===== config.mk =====
export PLATFORM = asap7
export DESIGN_NAME = alu_ctrl_mc_flat
export DESIGN_NICKNAME = d
export VERILOG_FILES = /design/src/rtl/alu_ctrl_pkg.sv /design/src/rtl/alu_ctrl_mc_if.sv /design/src/rtl/alu_ctrl_dec.sv /design/src/rtl/alu_ctrl_mc.sv /design/src/flat_wrapper.sv
export SDC_FILE = /design/constraint.sdc
export NUM_CORES = 1
export LEC_CHECK = 0
export BUFFER_PORTS_ARGS = -buffer_cell BUFx2_ASAP7_75t_R
export CORE_ASPECT_RATIO = 1.1
export CORE_MARGIN = 2
export CORE_UTILIZATION = 37
export CORNER = TC
export CTS_CLUSTER_SIZE = 28
export DETAILED_ROUTE_END_ITERATION = 8
export PLACE_DENSITY_LB_ADDON = 0.1
export SETUP_SLACK_MARGIN = 2.0
export SYNTH_ARGS = -nofsm -noshare
export SYNTH_HDL_FRONTEND = slang
export SYNTH_SLANG_ARGS = --single-unit

===== constraint.sdc =====
# times in ps, capacitances in fF
create_clock -name clk_i -period 261 [get_ports clk_i]
set_input_delay 52.2 -clock clk_i [delete_from_list [all_inputs] [get_ports clk_i]]
set_output_delay 52.2 -clock clk_i [all_outputs]
set_load 1 [all_outputs]

===== src/rtl/alu_ctrl_pkg.sv =====
// Shared encodings for the multi-cycle ALU controller: funct/ALUOp codes,
// ALU operation codes, result-mux selects, FSM state type and decode record.
package alu_ctrl_pkg;

    localparam logic [5:0] FN_ADD  = 6'b010010;
    localparam logic [5:0] FN_SUB  = 6'b010000;
    localparam logic [5:0] FN_AND  = 6'b010100;
    localparam logic [5:0] FN_OR   = 6'b010110;
    localparam logic [5:0] FN_NOT  = 6'b010101;
    localparam logic [5:0] FN_SLT  = 6'b100000;
    localparam logic [5:0] FN_SLL  = 6'b000000;
    localparam logic [5:0] FN_SRL  = 6'b000010;
    localparam logic [5:0] FN_SH6  = 6'b000110;
    localparam logic [5:0] FN_JR   = 6'b001000;
    localparam logic [5:0] FN_MULT = 6'b011000;
    localparam logic [5:0] FN_DIV  = 6'b011010;
    localparam logic [5:0] FN_MFHI = 6'b001010;
    localparam logic [5:0] FN_MFLO = 6'b001100;

    localparam logic [2:0] AOP_ADD_A = 3'b000;
    localparam logic [2:0] AOP_SUB_A = 3'b001;
    localparam logic [2:0] AOP_RTYPE = 3'b010;
    localparam logic [2:0] AOP_ADD_B = 3'b100;
    localparam logic [2:0] AOP_IMMUP = 3'b101;
    localparam logic [2:0] AOP_SUB_B = 3'b110;

    localparam logic [3:0] ALU_AND = 4'b0000;
    localparam logic [3:0] ALU_OR  = 4'b0001;
    localparam logic [3:0] ALU_ADD = 4'b0010;
    localparam logic [3:0] ALU_SH6 = 4'b0011;
    localparam logic [3:0] ALU_SUB = 4'b0110;
    localparam logic [3:0] ALU_SLT = 4'b0111;
    localparam logic [3:0] ALU_NOT = 4'b1010;
    localparam logic [3:0] ALU_SLL = 4'b0001;
    localparam logic [3:0] ALU_SRL = 4'b0000;
    localparam logic [3:0] ALU_NOP = 4'b0000;

    localparam logic [1:0] FUR_ALU   = 2'd0;
    localparam logic [1:0] FUR_SHIFT = 2'd1;
    localparam logic [1:0] FUR_IMMUP = 2'd2;
    localparam logic [1:0] FUR_HILO  = 2'd3;

    typedef enum logic [1:0] {
        IDLE = 2'd0,
        BUSY = 2'd1,
        DONE = 2'd2
    } state_t;

    typedef struct packed {
        logic [3:0] alu_op;
        logic [1:0] furslt;
        logic       jr;
        logic       hilo_sel;
        logic       is_md;
        logic       md_op;
        logic       illegal;
    } dec_t;

endpackage


===== src/rtl/alu_ctrl_mc_if.sv =====
// Instruction-side and control-side signals of the ALU controller.
interface alu_ctrl_mc_if #(
    parameter int FUNCT_W = 6,
    parameter int ALUOP_W = 3
);
    logic               valid_i;
    logic [FUNCT_W-1:0] funct_i;
    logic [ALUOP_W-1:0] ALUOp_i;
    logic               flush_i;
    logic [3:0]         ALU_operation_o;
    logic [1:0]         FURslt_o;
    logic               jr_o;
    logic               hilo_sel_o;
    logic               mdu_start_o;
    logic               mdu_op_o;
    logic               hilo_we_o;
    logic               stall_o;
    logic               illegal_o;

    modport master (
        output valid_i, funct_i, ALUOp_i, flush_i,
        input  ALU_operation_o, FURslt_o, jr_o, hilo_sel_o, mdu_start_o,
               mdu_op_o, hilo_we_o, stall_o, illegal_o
    );

    modport slave (
        input  valid_i, funct_i, ALUOp_i, flush_i,
        output ALU_operation_o, FURslt_o, jr_o, hilo_sel_o, mdu_start_o,
               mdu_op_o, hilo_we_o, stall_o, illegal_o
    );
endinterface


===== src/rtl/alu_ctrl_dec.sv =====
// Purely combinational decode of ALUOp/funct into ALU controls.
module alu_ctrl_dec
    import alu_ctrl_pkg::*;
#(
    parameter int FUNCT_W = 6,
    parameter int ALUOP_W = 3
) (
    input  logic [FUNCT_W-1:0] funct_i,
    input  logic [ALUOP_W-1:0] aluop_i,
    output dec_t               dec_o
);

    always_comb begin
        dec_o = '0;
        case (aluop_i)
            ALUOP_W'(AOP_ADD_A), ALUOP_W'(AOP_ADD_B): dec_o.alu_op = ALU_ADD;
            ALUOP_W'(AOP_SUB_A), ALUOP_W'(AOP_SUB_B): dec_o.alu_op = ALU_SUB;
            ALUOP_W'(AOP_IMMUP): dec_o.furslt = FUR_IMMUP;
            ALUOP_W'(AOP_RTYPE): begin
                case (funct_i)
                    FUNCT_W'(FN_ADD):  dec_o.alu_op = ALU_ADD;
                    FUNCT_W'(FN_SUB):  dec_o.alu_op = ALU_SUB;
                    FUNCT_W'(FN_AND):  dec_o.alu_op = ALU_AND;
                    FUNCT_W'(FN_OR):   dec_o.alu_op = ALU_OR;
                    FUNCT_W'(FN_NOT):  dec_o.alu_op = ALU_NOT;
                    FUNCT_W'(FN_SLT):  dec_o.alu_op = ALU_SLT;
                    FUNCT_W'(FN_SLL): begin
                        dec_o.alu_op = ALU_SLL;
                        dec_o.furslt = FUR_SHIFT;
                    end
                    FUNCT_W'(FN_SRL): begin
                        dec_o.alu_op = ALU_SRL;
                        dec_o.furslt = FUR_SHIFT;
                    end
                    FUNCT_W'(FN_SH6):  dec_o.alu_op = ALU_SH6;
                    FUNCT_W'(FN_JR):   dec_o.jr = 1'b1;
                    FUNCT_W'(FN_MULT): dec_o.is_md = 1'b1;
                    FUNCT_W'(FN_DIV): begin
                        dec_o.is_md = 1'b1;
                        dec_o.md_op = 1'b1;
                    end
                    FUNCT_W'(FN_MFHI): begin
                        dec_o.furslt   = FUR_HILO;
                        dec_o.hilo_sel = 1'b1;
                    end
                    FUNCT_W'(FN_MFLO): dec_o.furslt = FUR_HILO;
                    default:           dec_o.illegal = 1'b1;
                endcase
            end
            default: dec_o.alu_op = ALU_NOP;
        endcase
    end

endmodule


===== src/rtl/alu_ctrl_mc.sv =====
// ALU controller with registered decode and a mult/div sequencing FSM that
// stalls the front end while the multiply/divide unit is busy.
module alu_ctrl_mc
    import alu_ctrl_pkg::*;
#(
    parameter int FUNCT_W = 6,
    parameter int ALUOP_W = 3,
    parameter int MUL_LAT = 4,
    parameter int DIV_LAT = 8
) (
    input logic          clk_i,
    input logic          rst_i,
    alu_ctrl_mc_if.slave bus
);

    localparam int MAX_LAT = (MUL_LAT > DIV_LAT) ? MUL_LAT : DIV_LAT;
    localparam int CNT_W   = $clog2(MAX_LAT);

    dec_t             dec;
    state_t           state_q, state_d;
    logic [CNT_W-1:0] cnt_q, cnt_d, lat_load;
    logic [3:0]       alu_op_q, alu_op_d;
    logic [1:0]       furslt_q, furslt_d;
    logic             jr_q, jr_d, hilo_sel_q, hilo_sel_d;
    logic             mdu_start_q, mdu_start_d, mdu_op_q, mdu_op_d;
    logic             illegal_q, illegal_d;
    logic             stall, accept, md_accept;

    alu_ctrl_dec #(.FUNCT_W(FUNCT_W), .ALUOP_W(ALUOP_W)) u_dec (
        .funct_i (bus.funct_i),
        .aluop_i (bus.ALUOp_i),
        .dec_o   (dec)
    );

    // Flush kills whatever is presented in the same cycle as well.
    assign stall     = (state_q == BUSY);
    assign accept    = bus.valid_i && !stall && !bus.flush_i;
    assign md_accept = accept && dec.is_md;
    assign lat_load  = dec.md_op ? CNT_W'(DIV_LAT - 2) : CNT_W'(MUL_LAT - 2);

    always_comb begin
        state_d     = state_q;
        cnt_d       = cnt_q;
        alu_op_d    = alu_op_q;
        furslt_d    = furslt_q;
        hilo_sel_d  = hilo_sel_q;
        mdu_op_d    = mdu_op_q;
        jr_d        = 1'b0;
        illegal_d   = 1'b0;
        mdu_start_d = 1'b0;

        if (accept) begin
            alu_op_d   = dec.alu_op;
            furslt_d   = dec.furslt;
            hilo_sel_d = dec.hilo_sel;
            jr_d       = dec.jr;
            illegal_d  = dec.illegal;
            if (dec.is_md) begin
                mdu_start_d = 1'b1;
                mdu_op_d    = dec.md_op;
            end
        end

        case (state_q)
            IDLE, DONE: begin
                state_d = IDLE;
                if (md_accept) begin
                    state_d = BUSY;
                    cnt_d   = lat_load;
                end
            end
            BUSY: begin
                if (cnt_q == '0) state_d = DONE;
                else             cnt_d   = cnt_q - 1'b1;
            end
            default: state_d = IDLE;
        endcase

        if (bus.flush_i) begin
            state_d     = IDLE;
            cnt_d       = '0;
            alu_op_d    = '0;
            furslt_d    = '0;
            hilo_sel_d  = 1'b0;
            mdu_op_d    = 1'b0;
            jr_d        = 1'b0;
            illegal_d   = 1'b0;
            mdu_start_d = 1'b0;
        end
    end

    always_ff @(posedge clk_i or negedge rst_i) begin
        if (!rst_i) begin
            state_q     <= IDLE;
            cnt_q       <= '0;
            alu_op_q    <= '0;
            furslt_q    <= '0;
            hilo_sel_q  <= 1'b0;
            mdu_op_q    <= 1'b0;
            jr_q        <= 1'b0;
            illegal_q   <= 1'b0;
            mdu_start_q <= 1'b0;
        end else begin
            state_q     <= state_d;
            cnt_q       <= cnt_d;
            alu_op_q    <= alu_op_d;
            furslt_q    <= furslt_d;
            hilo_sel_q  <= hilo_sel_d;
            mdu_op_q    <= mdu_op_d;
            jr_q        <= jr_d;
            illegal_q   <= illegal_d;
            mdu_start_q <= mdu_start_d;
        end
    end

    assign bus.ALU_operation_o = alu_op_q;
    assign bus.FURslt_o        = furslt_q;
    assign bus.jr_o            = jr_q;
    assign bus.hilo_sel_o      = hilo_sel_q;
    assign bus.mdu_start_o     = mdu_start_q;
    assign bus.mdu_op_o        = mdu_op_q;
    assign bus.stall_o         = stall;
    assign bus.illegal_o       = illegal_q;
    // A flush landing in DONE must still cancel that cycle's HI/LO write.
    assign bus.hilo_we_o       = (state_q == DONE) && !bus.flush_i;

endmodule


===== src/flat_wrapper.sv =====
// flat-port wrapper written by rule: the top's interface ports become plain ports
module alu_ctrl_mc_flat import alu_ctrl_pkg::*;
#(
    parameter int FUNCT_W = 6,
    parameter int ALUOP_W = 3,
    parameter int MUL_LAT = 4,
    parameter int DIV_LAT = 8
)
  (clk_i, rst_i, bus_valid_i, bus_funct_i, bus_ALUOp_i, bus_flush_i, bus_ALU_operation_o, bus_FURslt_o, bus_jr_o, bus_hilo_sel_o, bus_mdu_start_o, bus_mdu_op_o, bus_hilo_we_o, bus_stall_o, bus_illegal_o);
  alu_ctrl_mc_if #(.FUNCT_W(FUNCT_W), .ALUOP_W(ALUOP_W)) bus_i ();
  input logic clk_i;
  input logic rst_i;
  input wire logic [$bits(bus_i.valid_i)-1:0] bus_valid_i;
  input wire logic [$bits(bus_i.funct_i)-1:0] bus_funct_i;
  input wire logic [$bits(bus_i.ALUOp_i)-1:0] bus_ALUOp_i;
  input wire logic [$bits(bus_i.flush_i)-1:0] bus_flush_i;
  output wire logic [$bits(bus_i.ALU_operation_o)-1:0] bus_ALU_operation_o;
  output wire logic [$bits(bus_i.FURslt_o)-1:0] bus_FURslt_o;
  output wire logic [$bits(bus_i.jr_o)-1:0] bus_jr_o;
  output wire logic [$bits(bus_i.hilo_sel_o)-1:0] bus_hilo_sel_o;
  output wire logic [$bits(bus_i.mdu_start_o)-1:0] bus_mdu_start_o;
  output wire logic [$bits(bus_i.mdu_op_o)-1:0] bus_mdu_op_o;
  output wire logic [$bits(bus_i.hilo_we_o)-1:0] bus_hilo_we_o;
  output wire logic [$bits(bus_i.stall_o)-1:0] bus_stall_o;
  output wire logic [$bits(bus_i.illegal_o)-1:0] bus_illegal_o;
  assign bus_i.valid_i = bus_valid_i;
  assign bus_i.funct_i = bus_funct_i;
  assign bus_i.ALUOp_i = bus_ALUOp_i;
  assign bus_i.flush_i = bus_flush_i;
  assign bus_ALU_operation_o = bus_i.ALU_operation_o;
  assign bus_FURslt_o = bus_i.FURslt_o;
  assign bus_jr_o = bus_i.jr_o;
  assign bus_hilo_sel_o = bus_i.hilo_sel_o;
  assign bus_mdu_start_o = bus_i.mdu_start_o;
  assign bus_mdu_op_o = bus_i.mdu_op_o;
  assign bus_hilo_we_o = bus_i.hilo_we_o;
  assign bus_stall_o = bus_i.stall_o;
  assign bus_illegal_o = bus_i.illegal_o;
  alu_ctrl_mc #(.FUNCT_W(FUNCT_W), .ALUOP_W(ALUOP_W), .MUL_LAT(MUL_LAT), .DIV_LAT(DIV_LAT)) u_core (.clk_i(clk_i), .rst_i(rst_i), .bus(bus_i));
endmodule

After elaboration in Yosys (flattened, before gate mapping)

Index checks and enable logic that the tools add are counted.

Add/subtract/negate cells: 1
Eq/ne operators: 23
Mux-type cells: 35
Reduce and logical (&&, ||, !) cells: 23

Operator list:

| cell                                          | number |
|---|---|
| == test 6 x 5 -> 1 bit, second input constant | 7 |
| case mux 4 bit (6 select lines)               | 1 |
| == test 6 x 4 -> 1 bit, second input constant | 3 |
| two-way mux 1 bit                             | 18 |
| OR reduction 14 bit                           | 1 |
| OR reduction 2 bit                            | 7 |
| two-way mux 3 bit                             | 4 |
| case mux 2 bit (2 select lines)               | 3 |
| case mux 4 bit (3 select lines)               | 1 |
| == test 3 bit, second input constant          | 3 |
| two-way mux 2 bit                             | 4 |
| two-way mux 4 bit                             | 2 |
| == test 6 x 2 -> 1 bit, second input constant | 1 |
| == test 6 x 3 -> 1 bit, second input constant | 1 |
| == test 6 bit, second input constant          | 1 |
| logical NOT 3 bit                             | 2 |
| logical NOT 6 bit                             | 1 |
| inequality test 3 bit, second input constant  | 2 |
| case mux 3 bit (2 select lines)               | 1 |
| two-way mux 5 bit                             | 1 |
| logical AND 1 bit                             | 4 |
| nonzero test 2 bit                            | 2 |
| == test 3 x 1 -> 1 bit, second input constant | 1 |
| == test 3 x 2 -> 1 bit, second input constant | 1 |
| other kinds (9)                               | 10 |

Register bits: 16
Input port bits: 13
Logic and storage cells: 91

Longest topological paths before layout

Word-level depth: 8
Depth in mapped cells: 7
Gate-level depth less buffers: 5

Modules after synthesis

Synthesis repeated with hierarchy kept, for this count alone.

Cell total of the unflattened synthesis: 136
Area, all modules: 17.642 um^2

By module, submodules not included:

| module       | times used | cells each | area an instance (um^2) | sequential area each (um^2) |
|---|---|---|---|---|
| alu_ctrl_mc  | 1          | 80         | 11.926                  | 6.065 |
| alu_ctrl_dec | 1          | 56         | 5.715                   | 0.000 |

Worst setup path before layout

Ideal clock, no wire load.

Kind: in2reg
Start: input bus_funct_i[0]
End: register u_core.cnt_q[1]
Library setup time: 19.6 ps
Data arrival time: 210.5 ps
Data required time: 241.4 ps
Setup slack: 30.9 ps
Stages: 6
Path buffers: 1
Cells stage by stage: BUFx6f -> NOR2x2 -> AND4x2 -> AO211x2 -> OA21x2 -> OA211x2

Longest elaborated chain between the ends: 7
Elaborated cells between the ends (all ways): 8

RTL lines:

| item                                                | line               | RTL |
|---|---|---|
| start, declared                                     | flat_wrapper.sv:14 | `input wire logic [$bits(bus_i.funct_i)-1:0] bus_funct_i;` |
| == test 6 x 5 -> 1 bit                              | alu_ctrl_dec.sv:20 | `case (funct_i)` |
| OR reduction 2 bit (no source line) (*)             | --                 |  |
| two-way mux 1 bit (*)                               | alu_ctrl_dec.sv:20 |  |
| two-way mux 5 bit (*)                               | alu_ctrl_dec.sv:15 | `case (aluop_i)` |
| logical AND 1 bit (*)                               | alu_ctrl_mc.sv:38  | `assign md_accept = accept && dec.is_md;` |
| inequality test 3 x 2 -> 1 bit (no source line) (*) | --                 |  |
| AND reduction 3 bit (no source line) (*)            | --                 |  |
| end signal, assigned                                | alu_ctrl_mc.sv:105 | `cnt_q <= cnt_d;` |
| end, declared                                       | alu_ctrl_mc.sv:21  | `logic [CNT_W-1:0] cnt_q, cnt_d, lat_load;` |

Mark *: on every way between the ends. The rest lies on a longest branch, timed or not.
A chain may end at the register's enable or synchronous reset.

Final worst setup path

Start: register u_core.state_q[1]
End: output bus_stall_o

Longest elaborated chain between the ends: 1

RTL lines:

| item                   | line               | RTL |
|---|---|---|
| start, declared        | alu_ctrl_mc.sv:20  | `state_t state_q, state_d;` |
| start signal, assigned | alu_ctrl_mc.sv:104 | `state_q <= state_d;` |
| == test 2 x 1 -> 1 bit | alu_ctrl_mc.sv:36  | `assign stall = (state_q == BUSY);` |
| end, declared          | flat_wrapper.sv:24 | `output wire logic [$bits(bus_i.stall_o)-1:0] bus_stall_o;` |

No other way between the ends.

==> key figures <==
Outcome
  – Status: complete, no violations

Route
  – Drt via density: 5.829
  – Pre-Repair DR Iteration Count: 3
  – Via Count: roughly 1.3k
  – DR WL/cell: around 1.6 µm
  – Starting DRC count in detailed routing: 24
  – Residual DRC: 0
  – Final ANT Viol Nets: 0
  – Final WL: approximately 360 µm

Timing
  – RSZ-0062 raised after global routing: false
  – Max-slew headroom: 0.7771
  – Final Hold Viols: 0
  – Fin crit share: 0.9385
  – Setup TNS: 0 ps
  – Max Slew Vio Count: 0
  – Worst-Margin Slew: 71.32 ps
  – Finish-stage setup viols: 0
  – Fmax: 4083 MHz
  – Final min period: 244.9 ps
  – Final setup margin: 16.06 ps
  – Post-Route Skew: approximately 6.5 ps

Clock tree
  – TritonCTS clock tree: done
  – CTS H-tree lvls: 1
  – Clk Latency, worst-skew pair: 45 ps
  – CTS Sinks: 16
  – CTS Hold Buffers Added: 0
  – Max Root-Sink Buffers: 2
  – TritonCTS Buffers: 3
  – Worst-path clk slew: 32 ps
  – CTS Root Buffer Type: BUFx2

Yosys
  – Synth Warn #: 1
  – Post-synthesis sequential area ratio: 0.3574
  – Synth cell types: 30
  – Mean Syn Cell Area: around 0.13 µm²
  – Post-Synthesis Cells: ~140
  – Mapped cell area: 16.97 µm²
  – Flops & latches, synth: 16

Floorplan
  – Die Span Y: roughly 11 µm
  – Initial Util: 0.3946
  – CORE AREA: between 40 and 50 µm²
  – Full die area: 116.1 µm²
  – Cell Rows: 25
  – Io pins: 26
  – Die X: between 10 and 15 µm

Pwr
  – Sw Pwr: roughly 0.044 mW
  – Leak: roughly 15 nW
  – Pwr/cell area: 6106 nW/µm²
  – Pint: about 0.084 mW
  – Sequential share of power: 0.359
  – Peak VDD IR: 2.356 mV
  – Part of the power in combinational logic: 0.268
  – Switching Share: 0.3449
  – Clock power frac: 0.373

Setup path
  – Critical Path End Type: output port
  – Worst path slowest cell: DFFASRHQNx1
  – Crit path max fanout: 5
  – Worst EP arrival: about 190 ps
  – Setup CP Type: reg2out
  – Critical path's largest stage delay: roughly 76 ps
  – Critical Path RT: 209 ps
  – Crit path launch type: flop
  – Critical-path cell list: NAND2x1 > INVx1 > BUFx2
  – Flop-to-flop setup slack: about 31 ps

Finish
  – Layout cell share with drive strength beyond 1: 0.3764
  – Final core occ: 0.4861
  – Layout fillers: 238
  – Area grow syn2layout: 23.20%
  – Non-filler cells, final: roughly 230
  – Commonest non-fill, non-tap cells in the layout: BUFx2 (28), INVx1 (26), DFFASRHQNx1 (16), TIEHIx1 (16)
  – Ant diodes: 0
  – Most common cell after layout, fill and taps aside: BUFx2
  – Final nets: 192

Global routing
  – Global-route wire length before repair: 598 µm
  – Vias in the first global route: 1263
  – Largest net degree at the start of global routing: 17
  – Total GRT Usage: 0.03864
  – Overflow after GRT: 0

Place
  – Port Buffer Count: 25
  – Pre-CTS WS: 8.281 ps
  – Final Wtd Congestion: ~0.50
  – Inst Count DP: between 200 and 250
  – Hpwl dp: 303.4 µm

Min path
  – Hold crit path type: in2async

Job
  – Max Cap Viol: 0
==> sequential cells by signal, indices dropped and copies added (netlist names) <==
register	count
u_core.bus.mdu_start_o	1
u_core.bus.illegal_o	1
u_core.cnt_q	3
u_core.bus.hilo_sel_o	1
u_core.bus.FURslt_o	2
u_core.bus.mdu_op_o	1
u_core.state_q	2
u_core.bus.jr_o	1
u_core.bus.ALU_operation_o	4
==> Yosys cell counts <==
| library cell | n | share of area |
|---|---|---|
| AND2x2 | 8 | 0.041 |
| AND3x1 | 10 | 0.052 |
| AND4x2 | 2 | 0.014 |
| AND5x1 | 2 | 0.014 |
| AO211x2 | 1 | 0.014 |
| AO21x1 | 8 | 0.041 |
| AO21x2 | 1 | 0.0060 |
| AO22x1 | 2 | 0.015 |
| AO32x1 | 2 | 0.014 |
| AOI21x1 | 3 | 0.021 |
| AOI22x1 | 1 | 0.0086 |
| BUFx2 | 1 | 0.0043 |
| BUFx6f | 4 | 0.034 |
| BUFx8 | 1 | 0.010 |
| DFFASRHQNx1 | 16 | 0.36 |
| INVx1 | 26 | 0.067 |
| INVx5 | 1 | 0.0060 |
| NAND2x1 | 5 | 0.026 |
| NOR2x1 | 5 | 0.026 |
| NOR2x2 | 2 | 0.017 |
| NOR3x1 | 1 | 0.0095 |
| OA211x2 | 10 | 0.069 |
| OA21x2 | 6 | 0.036 |
| OAI21x1 | 2 | 0.014 |
| OR2x2 | 2 | 0.010 |
| OR3x1 | 7 | 0.036 |
| OR4x1 | 3 | 0.018 |
| OR5x1 | 1 | 0.0069 |
| TIEHIx1 | 1 | 0.0026 |
| XNOR2x1 | 1 | 0.010 |
==> kinds of logic (layout without fill, tap and decap cells) <==
kind of cell	count (synthesis)	after routing	synth area share
other	1	16	0.002577
AND/OR/NAND/NOR	48	48	0.2698
flip-flops	16	16	0.3574
XOR/XNOR	1	1	0.01031
buffers and inverters	33	61	0.1220
AO/OA/AOI/OAI	36	36	0.2380
==> what timing repair did <==
item / in CTS / in global routing
setup endpoints to repair: 1 / 0
setup buffers: 1 / 0
resized for setup: 0 / 0
==> final cells by class <==
type | count | area (µm²) | area share
multi-input combinational | 85 | 8.792 | 0.4205
sequential | 16 | 6.065 | 0.2901
timing repair buffer | 30 | 2.260 | 0.1081
tap | 50 | 1.458 | 0.06974
inverter | 27 | 1.239 | 0.05927
tie | 16 | 0.6998 | 0.03347
clock buffer | 4 | 0.3937 | 0.01883
==> critical path: cells and delay by family (launching register included) <==
kind	cells	cell delay (ps)
DFF	1	76
and+or+nand+nor	1	37
buffers and inverters	2	34
==> power by group through the flow <==
| stage | Sequential [mW] | Clock (mW) | Combinational (mW) |
|---|---|---|---|
| 6_report | 0.0458 | 0.0477 | 0.0342 |
| 5_1_grt | 0.0458 | 0.0511 | 0.0362 |
| 4_1_cts | 0.0458 | 0.0479 | 0.0342 |
| 3_5_place_dp | 0.0473 | 0 | 0.0341 |
| 3_3_place_gp | 0.0472 | 0 | 0.0339 |
| 2_1_floorplan | 0.0471 | 0 | 0.0258 |
==> through the flow <==
| stage | cell area, µm² | hold WS, ps | total power, mW |
|---|---|---|---|
| CTS | 20.91 | 9.420 | 0.1280 |
| global placement | 20.43 | 57.42 | 0.08110 |
| global route | 20.91 | 7.999 | 0.1331 |
| floorplan | 17.63 | 31.04 | 0.07290 |
| finish | 20.91 | 8.626 | 0.1277 |
| detailed placement | 20.43 | 58.40 | 0.08140 |
==> final timing paths <==
kind | to | start | depth (start not counted)
max | bus_stall_o | u_core.state_q[1]$_DFFE_PN0P_ | 3
min reg2reg | u_core.bus.ALU_operation_o[1]$_DFFE_PN0P_ | u_core.bus.ALU_operation_o[1]$_DFFE_PN0P_ | 1
min | u_core.bus.mdu_start_o$_DFF_PN0_ | rst_i | 1
max reg2reg | u_core.bus.ALU_operation_o[0]$_DFFE_PN0P_ | u_core.state_q[1]$_DFFE_PN0P_ | 5
max in group asynchronous | u_core.bus.hilo_sel_o$_DFFE_PN0P_ | rst_i | 1
min in group clk_i | u_core.state_q[0]$_DFFE_PN0P_ | bus_flush_i | 3
==> layer usage <==
| metal | wire length (µm) | global-route usage | vias to the layer above |
|---|---|---|---|
| M1 | - | - | 529 |
| M2 | 149 | 0.08783 | 717 |
| M3 | 163 | 0.07311 | 71 |
| M4 | 31 | 0.01555 | 12 |
| M5 | 11 | 0.01134 | 0 |
| M6 | 0 | 0 | 0 |
| M7 | 0 | 0 | - |
Note: power is estimated with default switching activity, not from simulation.
